===== src/rtl/ast_width_pkg.sv =====
// Shared constants and helpers for the Avalon-ST width extender/reducer pair.
// Word/beat sizes below describe the default 256 <-> 64 configuration.
package ast_width_pkg;

    localparam int unsigned DEF_DATA_IN_W  = 256;
    localparam int unsigned DEF_DATA_OUT_W = 64;
    localparam int unsigned DEF_CHANNEL_W  = 10;

    localparam int unsigned WORD_IN  = DEF_DATA_IN_W / 8;
    localparam int unsigned WORD_OUT = DEF_DATA_OUT_W / 8;
    localparam int unsigned RATIO    = WORD_IN / WORD_OUT;

    typedef enum logic {
        StEmpty,
        StSend
    } red_state_e;

    function automatic int unsigned ceil_div(input int unsigned num, input int unsigned den);
        return (num + den - 1) / den;
    endfunction

    // Field width for a count of n items, never narrower than one bit.
    function automatic int unsigned clog2_min1(input int unsigned n);
        return (n > 1) ? $clog2(n) : 1;
    endfunction

endpackage


===== src/rtl/ast_width_reducer_if.sv =====
// Avalon-ST streaming bundle; master drives the stream, slave returns ready.
interface ast_width_reducer_if #(
    parameter int unsigned DATA_W    = 64,
    parameter int unsigned EMPTY_W   = 3,
    parameter int unsigned CHANNEL_W = 10
) ();

    logic [DATA_W-1:0]    data;
    logic                 startofpacket;
    logic                 endofpacket;
    logic                 valid;
    logic [EMPTY_W-1:0]   empty;
    logic [CHANNEL_W-1:0] channel;
    logic                 ready;

    modport master (
        output data,
        output startofpacket,
        output endofpacket,
        output valid,
        output empty,
        output channel,
        input  ready
    );

    modport slave (
        input  data,
        input  startofpacket,
        input  endofpacket,
        input  valid,
        input  empty,
        input  channel,
        output ready
    );

endinterface


===== src/rtl/ast_width_reducer.sv =====
// Avalon-ST width down-converter: each wide word is replayed as narrow beats, MSB byte first,
// keeping sop/eop/empty/channel; a new word is accepted in the same cycle the last beat leaves.
module ast_width_reducer
    import ast_width_pkg::*;
#(
    parameter int unsigned DATA_IN_W   = DEF_DATA_IN_W,
    parameter int unsigned DATA_OUT_W  = DEF_DATA_OUT_W,
    parameter int unsigned CHANNEL_W   = DEF_CHANNEL_W,
    parameter int unsigned EMPTY_IN_W  = clog2_min1(DATA_IN_W / 8),
    parameter int unsigned EMPTY_OUT_W = clog2_min1(DATA_OUT_W / 8)
) (
    input logic                 clk_i,
    input logic                 arstn_i,
    ast_width_reducer_if.slave  ast_in,
    ast_width_reducer_if.master ast_out
);

    localparam int unsigned BYTES_IN  = DATA_IN_W / 8;
    localparam int unsigned BYTES_OUT = DATA_OUT_W / 8;
    localparam int unsigned BEATS_MAX = BYTES_IN / BYTES_OUT;
    localparam int unsigned CNT_W     = clog2_min1(BEATS_MAX + 1);

    red_state_e             state_q, state_d;
    logic [DATA_IN_W-1:0]   buf_q, buf_d;
    logic                   sop_q, sop_d;
    logic                   eop_q, eop_d;
    logic [CHANNEL_W-1:0]   chan_q, chan_d;
    logic [EMPTY_OUT_W-1:0] empty_q, empty_d;
    logic [CNT_W-1:0]       total_q, total_d;
    logic [CNT_W-1:0]       cnt_q, cnt_d;
    logic                   rdy_en_q;

    logic        out_valid;
    logic        last_beat;
    logic        in_ready;
    logic        in_xfer;
    logic        out_xfer;
    int unsigned in_bytes;
    int unsigned in_beats;
    int unsigned in_pad;

    // Beat count and last-beat padding of the word currently offered at the input.
    always_comb begin
        in_bytes = BYTES_IN;
        if (ast_in.endofpacket) begin
            in_bytes = BYTES_IN - 32'(ast_in.empty);
        end
        in_beats = ceil_div(in_bytes, BYTES_OUT);
        in_pad   = in_beats * BYTES_OUT - in_bytes;
    end

    always_comb begin
        out_valid = (state_q == StSend);
        last_beat = (cnt_q == total_q - CNT_W'(1));
        out_xfer  = out_valid & ast_out.ready;
        // Zero-bubble: the buffer frees up in the same cycle its last beat is taken.
        in_ready  = rdy_en_q & (!out_valid | (out_xfer & last_beat));
        in_xfer   = ast_in.valid & in_ready;
    end

    always_comb begin
        ast_in.ready          = in_ready;
        ast_out.valid         = out_valid;
        ast_out.data          = buf_q[DATA_IN_W-1 -: DATA_OUT_W];
        ast_out.startofpacket = out_valid & sop_q & (cnt_q == '0);
        ast_out.endofpacket   = out_valid & eop_q & last_beat;
        ast_out.empty         = '0;
        if (out_valid && eop_q && last_beat) begin
            ast_out.empty = empty_q;
        end
        ast_out.channel       = chan_q;
    end

    always_comb begin
        state_d = state_q;
        buf_d   = buf_q;
        sop_d   = sop_q;
        eop_d   = eop_q;
        chan_d  = chan_q;
        empty_d = empty_q;
        total_d = total_q;
        cnt_d   = cnt_q;

        unique case (state_q)
            StEmpty: begin
                if (in_xfer) begin
                    state_d = StSend;
                end
            end
            StSend: begin
                if (out_xfer) begin
                    if (last_beat) begin
                        if (!in_xfer) begin
                            state_d = StEmpty;
                        end
                    end else begin
                        cnt_d = cnt_q + CNT_W'(1);
                        buf_d = buf_q << DATA_OUT_W;
                    end
                end
            end
            default: state_d = StEmpty;
        endcase

        // A load can only coincide with an idle buffer or a departing last beat.
        if (in_xfer) begin
            buf_d   = ast_in.data;
            sop_d   = ast_in.startofpacket;
            eop_d   = ast_in.endofpacket;
            chan_d  = ast_in.channel;
            empty_d = EMPTY_OUT_W'(in_pad);
            total_d = CNT_W'(in_beats);
            cnt_d   = '0;
        end
    end

    always_ff @(posedge clk_i or negedge arstn_i) begin
        if (!arstn_i) begin
            state_q  <= StEmpty;
            buf_q    <= '0;
            sop_q    <= 1'b0;
            eop_q    <= 1'b0;
            chan_q   <= '0;
            empty_q  <= '0;
            total_q  <= '0;
            cnt_q    <= '0;
            rdy_en_q <= 1'b0;
        end else begin
            state_q  <= state_d;
            buf_q    <= buf_d;
            sop_q    <= sop_d;
            eop_q    <= eop_d;
            chan_q   <= chan_d;
            empty_q  <= empty_d;
            total_q  <= total_d;
            cnt_q    <= cnt_d;
            rdy_en_q <= 1'b1;
        end
    end

`ifndef SYNTHESIS
    a_hold_stall: assert property (
        @(posedge clk_i) disable iff (!arstn_i)
        (ast_out.valid && !ast_out.ready) |=> (ast_out.valid && $stable(ast_out.data)
            && $stable(ast_out.channel) && $stable(ast_out.endofpacket))
    );
`endif

endmodule


===== src/flat_wrapper.sv =====
// flat-port wrapper written by rule: the top's interface ports become plain ports
module ast_width_reducer_flat import ast_width_pkg::*;
#(
    parameter int unsigned DATA_IN_W   = DEF_DATA_IN_W,
    parameter int unsigned DATA_OUT_W  = DEF_DATA_OUT_W,
    parameter int unsigned CHANNEL_W   = DEF_CHANNEL_W,
    parameter int unsigned EMPTY_IN_W  = clog2_min1(DATA_IN_W / 8),
    parameter int unsigned EMPTY_OUT_W = clog2_min1(DATA_OUT_W / 8)
)
  (clk_i, arstn_i, ast_in_data, ast_in_startofpacket, ast_in_endofpacket, ast_in_valid, ast_in_empty, ast_in_channel, ast_in_ready, ast_out_data, ast_out_startofpacket, ast_out_endofpacket, ast_out_valid, ast_out_empty, ast_out_channel, ast_out_ready);
  ast_width_reducer_if #(.DATA_W((256)), .EMPTY_W((5)), .CHANNEL_W(CHANNEL_W)) ast_in_i ();
  ast_width_reducer_if #(.DATA_W((64)), .EMPTY_W((3)), .CHANNEL_W(CHANNEL_W)) ast_out_i ();
  input logic clk_i;
  input logic arstn_i;
  input wire logic [$bits(ast_in_i.data)-1:0] ast_in_data;
  input wire logic [$bits(ast_in_i.startofpacket)-1:0] ast_in_startofpacket;
  input wire logic [$bits(ast_in_i.endofpacket)-1:0] ast_in_endofpacket;
  input wire logic [$bits(ast_in_i.valid)-1:0] ast_in_valid;
  input wire logic [$bits(ast_in_i.empty)-1:0] ast_in_empty;
  input wire logic [$bits(ast_in_i.channel)-1:0] ast_in_channel;
  output wire logic [$bits(ast_in_i.ready)-1:0] ast_in_ready;
  output wire logic [$bits(ast_out_i.data)-1:0] ast_out_data;
  output wire logic [$bits(ast_out_i.startofpacket)-1:0] ast_out_startofpacket;
  output wire logic [$bits(ast_out_i.endofpacket)-1:0] ast_out_endofpacket;
  output wire logic [$bits(ast_out_i.valid)-1:0] ast_out_valid;
  output wire logic [$bits(ast_out_i.empty)-1:0] ast_out_empty;
  output wire logic [$bits(ast_out_i.channel)-1:0] ast_out_channel;
  input wire logic [$bits(ast_out_i.ready)-1:0] ast_out_ready;
  assign ast_in_i.data = ast_in_data;
  assign ast_in_i.startofpacket = ast_in_startofpacket;
  assign ast_in_i.endofpacket = ast_in_endofpacket;
  assign ast_in_i.valid = ast_in_valid;
  assign ast_in_i.empty = ast_in_empty;
  assign ast_in_i.channel = ast_in_channel;
  assign ast_in_ready = ast_in_i.ready;
  assign ast_out_data = ast_out_i.data;
  assign ast_out_startofpacket = ast_out_i.startofpacket;
  assign ast_out_endofpacket = ast_out_i.endofpacket;
  assign ast_out_valid = ast_out_i.valid;
  assign ast_out_empty = ast_out_i.empty;
  assign ast_out_channel = ast_out_i.channel;
  assign ast_out_i.ready = ast_out_ready;
  ast_width_reducer #(.DATA_IN_W(DATA_IN_W), .DATA_OUT_W(DATA_OUT_W), .CHANNEL_W(CHANNEL_W), .EMPTY_IN_W(EMPTY_IN_W), .EMPTY_OUT_W(EMPTY_OUT_W)) u_core (.clk_i(clk_i), .arstn_i(arstn_i), .ast_in(ast_in_i), .ast_out(ast_out_i));
endmodule

===== config.mk =====
export PLATFORM = ihp-sg13g2
export DESIGN_NAME = ast_width_reducer_flat
export DESIGN_NICKNAME = d
export VERILOG_FILES = /design/src/rtl/ast_width_pkg.sv /design/src/rtl/ast_width_reducer_if.sv /design/src/rtl/ast_width_reducer.sv /design/src/flat_wrapper.sv
export SDC_FILE = /design/constraint.sdc
export NUM_CORES = 1
export LEC_CHECK = 0
export BUFFER_PORTS_ARGS = -buffer_cell sg13g2_buf_4
export CAP_MARGIN = 40
export CORE_ASPECT_RATIO = 1.75
export CORE_MARGIN = 25
export CORE_UTILIZATION = 50
export CTS_CLUSTER_DIAMETER = 100
export DETAILED_ROUTE_END_ITERATION = 8
export PLACE_DENSITY = 0.86
export SLEW_MARGIN = 10
export SYNTH_ARGS = -nofsm -noshare
export SYNTH_HDL_FRONTEND = slang
export SYNTH_SLANG_ARGS = --single-unit

===== constraint.sdc =====
create_clock -name clk_i -period 1.8 [get_ports clk_i]
set_input_delay 0.27 -clock clk_i [delete_from_list [all_inputs] [get_ports clk_i]]
set_output_delay 0.27 -clock clk_i [all_outputs]
set_load 0.03 [all_outputs]

# --- After elaboration in Yosys (flattened, before gate mapping) ---
# Index checks and enable logic that the tools add are counted.
word_totals:
  register_bits: 279
  inputBits: 277
  out_inout_bits: 81
  word_cells: 48
classes:
  add_sub_neg: 6
  n_eq_ne: 2
  n_mux: 14
  n_bitwise: 10
  n_reduce_logical: 7
ops:
  columns: ["operator", "count"]
  rows:
  - ["$mux 256", 4]
  - ["$mux 3", 5]
  - ["$and 1x1->1", 8]
  - ["$add 6x4->6 const B", 1]
  - ["$mux 6", 1]
  - ["$sub 6x1->6 const B", 1]
  - ["$sub 6x5->6 const A", 1]
  - ["$reduce_bool 2->1", 2]
  - ["$add 3x1->3 const B", 1]
  - ["$eq 3x3->1", 1]
  - ["$logic_not 3->1", 1]
  - ["$mux 1", 3]
  - ["$reduce_and 3->1", 1]
  - ["$sub 1x3->3 const A", 1]
  - ["$sub 3x1->3 const B", 1]
  - ["$logic_and 1x1->1", 2]
  - ["$ne 2x2->1 const B", 1]
  - ["$pmux 1 s2", 1]
  - ["$logic_not 1->1", 1]
  - ["$not 1->1", 1]
  - ["$or 1x1->1", 1]

# --- Longest topological paths before layout ---
# Gate-level depths: netlist of the first run.
logic_depth:
  ltp_word: 10
  mapped_depth: 10
  depth_no_buf: 5

# --- Worst setup path after synthesis of the first run ---
# No wires, ideal clock.
synth_timing:
  path_kind: "register to output"
  start: "register u_core.cnt_q[0]"
  end: "output ast_out_empty[0]"
  arrival_time_ns: 1.132
  required_ns: 1.530
  setup_slack_ns: 0.398
  stages_incl_launch_ff: 8
  path_buffers: 2
  path_cell_list: "dfrbpq_1 > buf_8 > nor2b_1 > a22oi_1 > a21oi_1 > and3_1 > buf_1 > and2_1"
synth_between:
  elab_chain_cells: 3
synth_lines:
  columns: ["item", "line_no", "source"]
  rows:
  - ["start, declared", "ast_width_reducer.sv:30", "logic [CNT_W-1:0] cnt_q, cnt_d;"]
  - ["start signal, assigned", "ast_width_reducer.sv:136", "cnt_q <= cnt_d;"]
  - ["$eq 3x3->1", "ast_width_reducer.sv:54", "last_beat = (cnt_q == total_q - CNT_W'(1));"]
  - ["$logic_and 1x1->1", "ast_width_reducer.sv:68", "if (out_valid && eop_q && last_beat) begin"]
  - ["$mux 3", "ast_width_reducer.sv:68", null]
  - ["end, declared", "flat_wrapper.sv:26", "output wire logic [$bits(ast_out_i.empty)-1:0] ast_out_empty;"]
# Every way passes these cells.

# --- Worst setup path after layout of the first run ---
layout_timing:
  start: "register u_core.cnt_q[0]"
  end: "register u_core.buf_q[230]"
layout_between:
  elab_chain_cells: 7
  elab_cells_between_ends: 10
  cone_classes: "eq/ne: 2; mux: 1; bitwise: 4; reduce/logical: 3"
layout_lines:
  columns: ["item", "line_no", "source"]
  rows:
  - ["$eq 3x3->1 (*)", "ast_width_reducer.sv:54", null]
  - ["$and 1x1->1", "ast_width_reducer.sv:57", "in_ready = rdy_en_q & (!out_valid | (out_xfer & last_beat));"]
  - ["$or 1x1->1", "ast_width_reducer.sv:57", null]
  - ["$and 1x1->1", "ast_width_reducer.sv:57", null]
  - ["$and 1x1->1", "ast_width_reducer.sv:58", "in_xfer = ast_in.valid & in_ready;"]
  - ["$ne 2x2->1 (no line) / $reduce_bool 2->1 (equally long branches)", null, null]
  - ["$reduce_and 3->1 (no line)", null, null]
  - ["end signal, assigned", "ast_width_reducer.sv:130", "buf_q <= buf_d;"]
  - ["end, declared", "ast_width_reducer.sv:24", "logic [DATA_IN_W-1:0] buf_q, buf_d;"]
# Mark *: on every way between the ends. The rest lies on a longest branch, timed or not.
# A chain may end at the register's enable or synchronous reset.

==> results of run 1 <==
cell usage after synthesis, types with 32 or more instances:
library cell	count	area share
a21oi_1	68	0.022
a22oi_1	194	0.075
and2_1	139	0.045
buf_1	159	0.041
buf_2	49	0.016
buf_8	32	0.027
dfrbpq_1	279	0.49
inv_1	66	0.013
mux2_1	82	0.053
nor2_1	69	0.018
nor2b_1	196	0.063
o21ai_1	389	0.13
area by class of cell:
cell class	count	area (um2)
tie cells	1	7.26
repair buffers	729	8310
clock buffers	49	2220
clock inverters	1	5.44
multi-input cells	1159	11500
flip-flops and latches	279	13700
inverters	66	359
fillers	2562	19100
placed cells by master, fill, tap and decap left out, types with 44 or more instances in the layout:
cell and n:
o21ai_1 389, nor2_1 68, nor2b_1 196, dfrbpq_1 279, a21oi_1 67, inv_1 67
buf_4 365, buf_1 302, mux2_1 82, buf_2 44, buf_16 49, and2_1 139
a22oi_1 194
power by group:
group          switching (mW)  internal [mW]  total (mW)
clock network            1.95           3.96        5.91
logic                    5.98           4.74        10.7
registers               0.795           12.3        13.0
total                    8.73           20.9        29.7
final timing paths:
check,slack [ps],depth (start not counted),from,end
worst max-delay path,110,9,u_core.cnt_q[0],u_core.buf_q[230]
worst max register to register,110,9,u_core.cnt_q[0],u_core.buf_q[230]
worst min-delay path,160,3,ast_in_data[235],u_core.buf_q[235]
worst min register to register,320,1,u_core.empty_q[2],u_core.empty_q[2]
min in group asynchronous,370,2,arstn_i,u_core.buf_q[16]
max in group asynchronous,870,4,arstn_i,u_core.buf_q[11]
what timing repair did:
item / in CTS / in global routing
pin swaps: 1 / 1
setup buffers: 1 / 5
endpoints found under the hold margin: 0 / 0
gates resized for setup: 1 / 2
endpoints found under the setup margin: 38 / 20
metal layers:
layer / part of all wire / wire length, um / vias up
Metal1: - / - / 7316
Metal2: 0.50 / 37000 / 6982
Metal3: 0.46 / 33800 / 574
Metal4: 0.043 / 3160 / 2
Metal5: 0.00015 / 11 / -
kinds of logic (layout without fill, tap and decap cells):
family | after synthesis | in the layout | synth area share
AOI/OAI and AO/OA | 655 | 655 | 0.225
and+or+nand+nor | 420 | 420 | 0.132
buffers and inverters | 312 | 845 | 0.101
DFF | 279 | 279 | 0.488
muxes | 82 | 82 | 0.0531
xor gates and xnor gates | 2 | 2 | 0.00104
other | 1 | 1 | 0.000259
registers in the layout (all words and copies together) (netlist names):
name	flops
u_core.buf_q	256
u_core.rdy_en_q	1
u_core.sop_q	1
u_core.empty_q	3
u_core.ast_out.valid	1
u_core.cnt_q	3
u_core.total_q	3
u_core.ast_out.channel	10
u_core.eop_q	1
critical path, cell delays in order (launching register included):
cell      delay [ps]
dfrbpq_1         230
nor2b_1          130
a22oi_1          150
a221oi_1         170
buf_2            140
or2_1            160
buf_2            170
buf_8            110
buf_1            180
o21ai_1          120
==> impl_metrics.tcl, run 1 <==
set metrics [dict create \
    fin_tns_setup_ps 0 \
    synth.avg_cell_area_um2 16.0 \
    cts_buffer_depth 3 \
    synthCells 1751 \
    drt_pre_antenna_iters 5 \
    synth_area_um2 28000 \
    slew_headroom 0.897 \
    worstPathMaxFanout 8 \
    period_needed_ps 1690 \
    yosys_warnings 1 \
    cts_tree "built" \
    num-nets-final 2557 \
    grt_pass1_wl_um 110000 \
    drc 0 \
    clock_latency_ps 270 \
    viasPerCell 6.51 \
    nWellTaps 0 \
    routabilityCongestion 0.592 \
    coreArea_um2 55200 \
    grt_setup_unrepaired "false" \
    clock_sinks 279 \
    fmax_ghz 0.593 \
    worstMarginPinSlew_ps 257 \
    ys_seq_area_frac 0.488 \
    crit_path_start_kind "flip-flop" \
    wirelength_um 74000 \
    total_power_mw 29.7 \
    route.vias.total 14900 \
    critPathKind "flip-flop to flip-flop" \
    hp-class "input port to flip-flop" \
    power.leakage_nw 1520 \
    arrival_ps 1830 \
    initial_core_util 0.508 \
    end_kind "flip-flop" \
    synth-main-ff-cell "dfrbpq_1" \
    area_growth_pct 28.8 \
    ant_nets 0 \
    cp.required_ps 1940 \
    finalWorstSetupSlack_ps 112 \
    maxCapViolCount 0 \
    num_rows 82 \
    design_area_um2 36100 \
    dp.cells 2228 \
    fp.dieArea_um2 83200 \
    stdcell_count 2284 \
    use_metal4 0.00287 \
    htreeDepth 3 \
    first_global_vias 14900 \
    setup_viol 0 \
    maxSlewViolCount 0 \
    die-width_um 229 \
    syn_nets 2028 \
    grt_start_max_net_pins 9 \
    min_period_over_period 0.938 \
    grt-ovfl-total 0 \
    cts_root_buffer "buf_16" \
    hold_viol 0 \
    num_io_pins 358 \
    grtUsagemetal2 0.288 \
    post-place-ws_ps -38.8 \
    holdBufCountCts 0 \
    port_buffers 357 \
    busiest_layer "Metal2" \
    clk_pin_slew_ps 30 \
    drive_gt1_frac 0.210 \
    dpl.hpwl_um 59400 \
    wl_per_cell_um 32.4 \
    antenna_cells 0 \
    grtUsagemetal3 0.182 \
    antenna_found_initial 0 \
    die_h_um 363 \
    ir_drop_mv 22.2 \
    grtUsageTotal 0.116 \
    ys_types 26 \
    whs_ps 160 \
    outcome "finished clean" \
    utilization 0.654 \
    drv_fanout 0 \
    power_density_nw_per_um2 822 \
    cts_buffers 44 \
    drt_iter0_drc 1035 \
    placed_area_um2 33800 \
    finClkSkew_ps 6.66 \
    synth_seq_cells 279 \
]
Power figures use the tool's default switching activity.
==> inputs of run 2 (changes only) <==
--- a/config.mk
+++ b/config.mk
@@ -13,6 +13,7 @@
 export CTS_CLUSTER_DIAMETER = 100
 export DETAILED_ROUTE_END_ITERATION = 8
 export PLACE_DENSITY = 0.86
+export SETUP_SLACK_MARGIN = 0.5
 export SLEW_MARGIN = 10
 export SYNTH_ARGS = -nofsm -noshare
 export SYNTH_HDL_FRONTEND = slang
==> impl_metrics.tcl, run 2 (synthesis results as in run 1) <==
set metrics [dict create \
    port_buffers 357 \
    route.vias.total 16000 \
    grt-ovfl-total 0 \
    utilization 0.711 \
    power_density_nw_per_um2 833 \
    worstMarginPinSlew_ps 270 \
    worstPathMaxFanout 5 \
    grt_pass1_wl_um 123000 \
    nWellTaps 0 \
    crit_path_start_kind "flip-flop" \
    critPathMaxStageDelay_ps 200 \
    fin_tns_setup_ps 0 \
    initial_core_util 0.508 \
    cp_cell_sequence "nor2_1 > a22oi_1 > a21o_2 > o21ai_1 > buf_1 > buf_1 > buf_1 > buf_1 > buf_1 > buf_1 > buf_1 > buf_1 > buf_1 > buf_1 > buf_1 > nand2_1" \
    maxSlewViolCount 0 \
    cp.required_ps 1950 \
    cts_buffer_depth 3 \
    viasPerCell 6.87 \
    cp_top_family "buffers and inverters" \
    finClkSkew_ps 7.36 \
    dpl.hpwl_um 59100 \
    clk_pin_slew_ps 30 \
    crit_top_cell "buf_1" \
    total_power_mw 32.7 \
    drc 0 \
    grt_setup_unrepaired "true" \
    power.leakage_nw 1450 \
    end_kind "flip-flop" \
    fmax_ghz 0.607 \
    final_common_cell "o21ai_1" \
    outcome "finished clean" \
    antenna_found_initial 0 \
    hold_viol 0 \
    die-width_um 229 \
    registers.top_by_ff_count "u_core.buf_q" \
    fp.dieArea_um2 83200 \
    die_h_um 363 \
    mostFrequentLayoutCells "389 x o21ai_1, 383 x buf_4, 272 x dfrbpq_1, 220 x buf_1" \
    drv_fanout 0 \
    drt_iter0_drc 1486 \
    grtUsageTotal 0.131 \
    holdBufCountCts 0 \
    setup_viol 0 \
    ant_nets 0 \
    largest_reg_flops 256 \
    maxCapViolCount 0 \
    crit_path_top_delay_cell "dfrbpq_2" \
    hp-class "input port to flip-flop" \
    first_global_vias 15600 \
    slew_headroom 0.892 \
    design_area_um2 39300 \
    grt_start_max_net_pins 9 \
    antenna_cells 0 \
    arrival_ps 1800 \
    area_growth_pct 40.1 \
    htreeDepth 3 \
    cts_root_buffer "buf_16" \
    min_period_over_period 0.915 \
    num_io_pins 358 \
    critPathKind "flip-flop to flip-flop" \
    wirelength_um 83700 \
    clock_sinks 279 \
    ir_drop_mv 10.5 \
    coreArea_um2 55200 \
    drt_pre_antenna_iters 5 \
    num-nets-final 2607 \
    wl_per_cell_um 35.8 \
    cp_num_buf_inv 11 \
    whs_ps 165 \
    cts_buffers 44 \
    placed_area_um2 33700 \
    clock_latency_ps 270 \
    cts_tree "built" \
    drive_gt1_frac 0.273 \
    routabilityCongestion 0.590 \
    num_rows 82 \
    period_needed_ps 1650 \
]
[run 2: changes by cell type in the layout (fill, tap and decap cells not counted), sizes merged]
cell and delta:
buf +50
[run 2: worst paths after layout]
kind | depth (start not counted) | start | end | slack [ps]
worst max-delay path | 16 | u_core.total_q[1] | u_core.ast_out.valid | 150
worst min-delay path | 3 | ast_in_data[245] | u_core.buf_q[245] | 170
worst max register to register | 16 | u_core.total_q[1] | u_core.ast_out.valid | 150
worst min register to register | 1 | u_core.eop_q | u_core.eop_q | 320
max in group asynchronous | 4 | arstn_i | u_core.buf_q[28] | 850
min in group asynchronous | 2 | arstn_i | u_core.buf_q[125] | 360
[run 2: cell type report]
cell class	instances	area, um2
flip-flops and latches	279	13700
multi-input cells	1159	11600
fillers	2186	15900
inverters	66	359
clock inverters	1	5.44
repair buffers	779	11400
clock buffers	49	2220
tie cells	1	7.26
[run 2: where the power goes]
group / total [mW] / internal (mW) / switching (mW)
sequential: 13.1 / 12.3 / 0.871
combinational: 13.6 / 6.88 / 6.76
clock: 5.93 / 3.96 / 1.97
[run 2: stage by stage]
stage                     std cells  setup slack [ps]
after floorplan                1751               502
final                          2334               152
after global routing           2334              80.1
after global placement         2211               117
after CTS                      2324               230
after detailed placement       2211              20.6
[run 2: layer usage]
metal	track usage	vias to the layer above	wire length, um
Metal5	0	-	92
Metal4	0.00803	9	6490
Metal3	0.192	993	36100
Metal2	0.338	7635	41000
Metal1	-	7405	-
[run 2: repair_timing]
action                     4_1_cts  5_1_grt
pin swaps                      129       16
setup endpoints to repair      284      284
setup buffers                   63       10
gates resized for setup        341       17
[run 2: worst register-to-register path, stage delays in order (launching register included)]
cell      delay, ps
dfrbpq_2        200
nor2_1          140
a22oi_1         130
a21o_2          160
o21ai_1         110
buf_1            90
buf_1            60
buf_1            70
buf_1            60
buf_1            70
buf_1            70
buf_1            70
buf_1            60
buf_1            70
buf_1            70
buf_1            60
nand2_1          40
==> inputs of run 3 (changes only) <==
--- a/config.mk
+++ b/config.mk
@@ -9,10 +9,9 @@
 export CAP_MARGIN = 40
 export CORE_ASPECT_RATIO = 1.75
 export CORE_MARGIN = 25
-export CORE_UTILIZATION = 50
+export CORE_UTILIZATION = 35
 export CTS_CLUSTER_DIAMETER = 100
 export DETAILED_ROUTE_END_ITERATION = 8
-export PLACE_DENSITY = 0.86
 export SETUP_SLACK_MARGIN = 0.5
 export SLEW_MARGIN = 10
 export SYNTH_ARGS = -nofsm -noshare
==> impl_metrics.tcl, run 3 (synthesis results as in run 1) <==
set metrics [dict create \
    nWellTaps 0 \
    maxCapViolCount 0 \
    power.leakage_nw 2830 \
    whs_ps 166 \
    critPathKind "flip-flop to output port" \
    drt_iter0_drc 952 \
    power_density_nw_per_um2 821 \
    cp.required_ps 1530 \
    fp.dieArea_um2 112000 \
    design_area_um2 40800 \
    dpl.hpwl_um 63500 \
    grt_setup_unrepaired "true" \
    grt-ovfl-total 0 \
    drc 0 \
    grt_start_max_net_pins 9 \
    clk_pin_slew_ps 30 \
    end_kind "output port" \
    finClkSkew_ps 9.25 \
    ant_nets 0 \
    cts_buffer_depth 3 \
    hold_viol 0 \
    placed_area_um2 34000 \
    crit_path_start_kind "flip-flop" \
    coreArea_um2 78900 \
    arrival_ps 1370 \
    cts_root_buffer "buf_16" \
    htreeDepth 3 \
    drive_gt1_frac 0.285 \
    first_global_vias 15000 \
    final_common_cell "o21ai_1" \
    clock_latency_ps 270 \
    wl_per_cell_um 34.3 \
    min_period_over_period 0.911 \
    largest_reg_flops 256 \
    fmax_ghz 0.610 \
    viasPerCell 6.31 \
    die_h_um 424 \
    antenna_found_initial 0 \
    clock_sinks 279 \
    maxSlewViolCount 0 \
    outcome "finished clean" \
    cp_cell_sequence "nor2b_2 > a22oi_1 > buf_2 > a21oi_2 > and3_2 > and2_2 > buf_8" \
    wirelength_um 80300 \
    critPathMaxStageDelay_ps 220 \
    initial_core_util 0.355 \
    holdPathStages 3 \
    hp-class "input port to flip-flop" \
    num-nets-final 2614 \
    cts_buffers 44 \
    fill_cells 4251 \
    ir_drop_mv 13.7 \
    antenna_cells 0 \
    grt_pass1_wl_um 114000 \
    route.vias.total 14800 \
    registers.top_by_ff_count "u_core.buf_q" \
    worstPathMaxFanout 5 \
    holdBufCountCts 0 \
    r2r_cells 12 \
    mostFrequentLayoutCells "389 x o21ai_1, 380 x buf_4, 273 x dfrbpq_1" \
    port_buffers 357 \
    crit_path_top_delay_cell "and3_2" \
    num_io_pins 358 \
    drv_fanout 0 \
    area_growth_pct 45.5 \
    period_needed_ps 1640 \
    cts_tree "built" \
    setup_viol 0 \
    total_power_mw 33.5 \
    routabilityCongestion 0.571 \
    drt_pre_antenna_iters 5 \
    slew_headroom 0.901 \
    worstMarginPinSlew_ps 248 \
    die-width_um 264 \
    fin_tns_setup_ps 0 \
    num_rows 98 \
    grtUsageTotal 0.0905 \
]
==> run 3: changes by cell type in the layout (fill, tap and decap cells not counted), moves of 3 or more <==
cell	before	now
a21oi_2	10	7
buf_1	220	194
buf_4	383	380
a21oi_1	59	62
buf_16	96	135
buf_2	65	61
==> run 3: cell type report <==
class | instances | area (um2) | share of cell area
sequential | 279 | 13700 | 0.335
multi-input combinational | 1159 | 11600 | 0.284
inverter | 66 | 359 | 0.00881
tie | 1 | 7.26 | 0.000178
clock inverter | 1 | 5.44 | 0.000134
timing repair buffer | 786 | 12900 | 0.317
clock buffer | 49 | 2220 | 0.0545
==> run 3: layer usage <==
metal   wire [um]  global-route usage  up-vias
Metal5         12                   0        -
Metal4       2530             0.00197        6
Metal3      35900               0.144      434
Metal2      41900               0.225     6891
Metal1          -                   -     7437
==> run 3: stage by stage <==
stage / cells / worst slack (ps) / utilization
after global placement: 2221 / 141 / 0.430
after floorplan: 1751 / 502 / -
after global routing: 2341 / 25.9 / 0.516
final: 2341 / 161 / 0.516
after CTS: 2290 / 131 / 0.471
after detailed placement: 2224 / 91.2 / 0.430
==> run 3: worst paths after layout <==
path / start / end / slack (ps)
max: u_core.total_q[0] / ast_out_empty[2] / 160
min: ast_in_data[163] / u_core.buf_q[163] / 170
max reg2reg: u_core.total_q[0] / u_core.buf_q[20] / 250
min reg2reg: u_core.empty_q[0] / u_core.empty_q[0] / 320
max in group asynchronous: arstn_i / u_core.buf_q[102] / 890
min in group asynchronous: arstn_i / u_core.buf_q[91] / 260
==> run 3: what timing repair did <==
item | 4_1_cts | 5_1_grt
pin swaps | 20 | 195
resized for setup | 151 | 290
setup buffers | 16 | 51
hold endpoints to repair | 0 | 0
endpoints found under the setup margin | 284 | 284
==> run 3: critical path: cells and delay by family (launching register included) <==
| family | cells | cell delay (ps) |
|---|---|---|
| flops | 1 | 210 |
| compound gates | 2 | 200 |
| buf+inv | 2 | 200 |
| simple gates | 3 | 490 |
==> run 3: report_power, final <==
group	switching (mW)	internal, mW
clock network	1.94	3.96
registers	0.768	12.3
logic	6.54	8.01
total	9.25	24.2
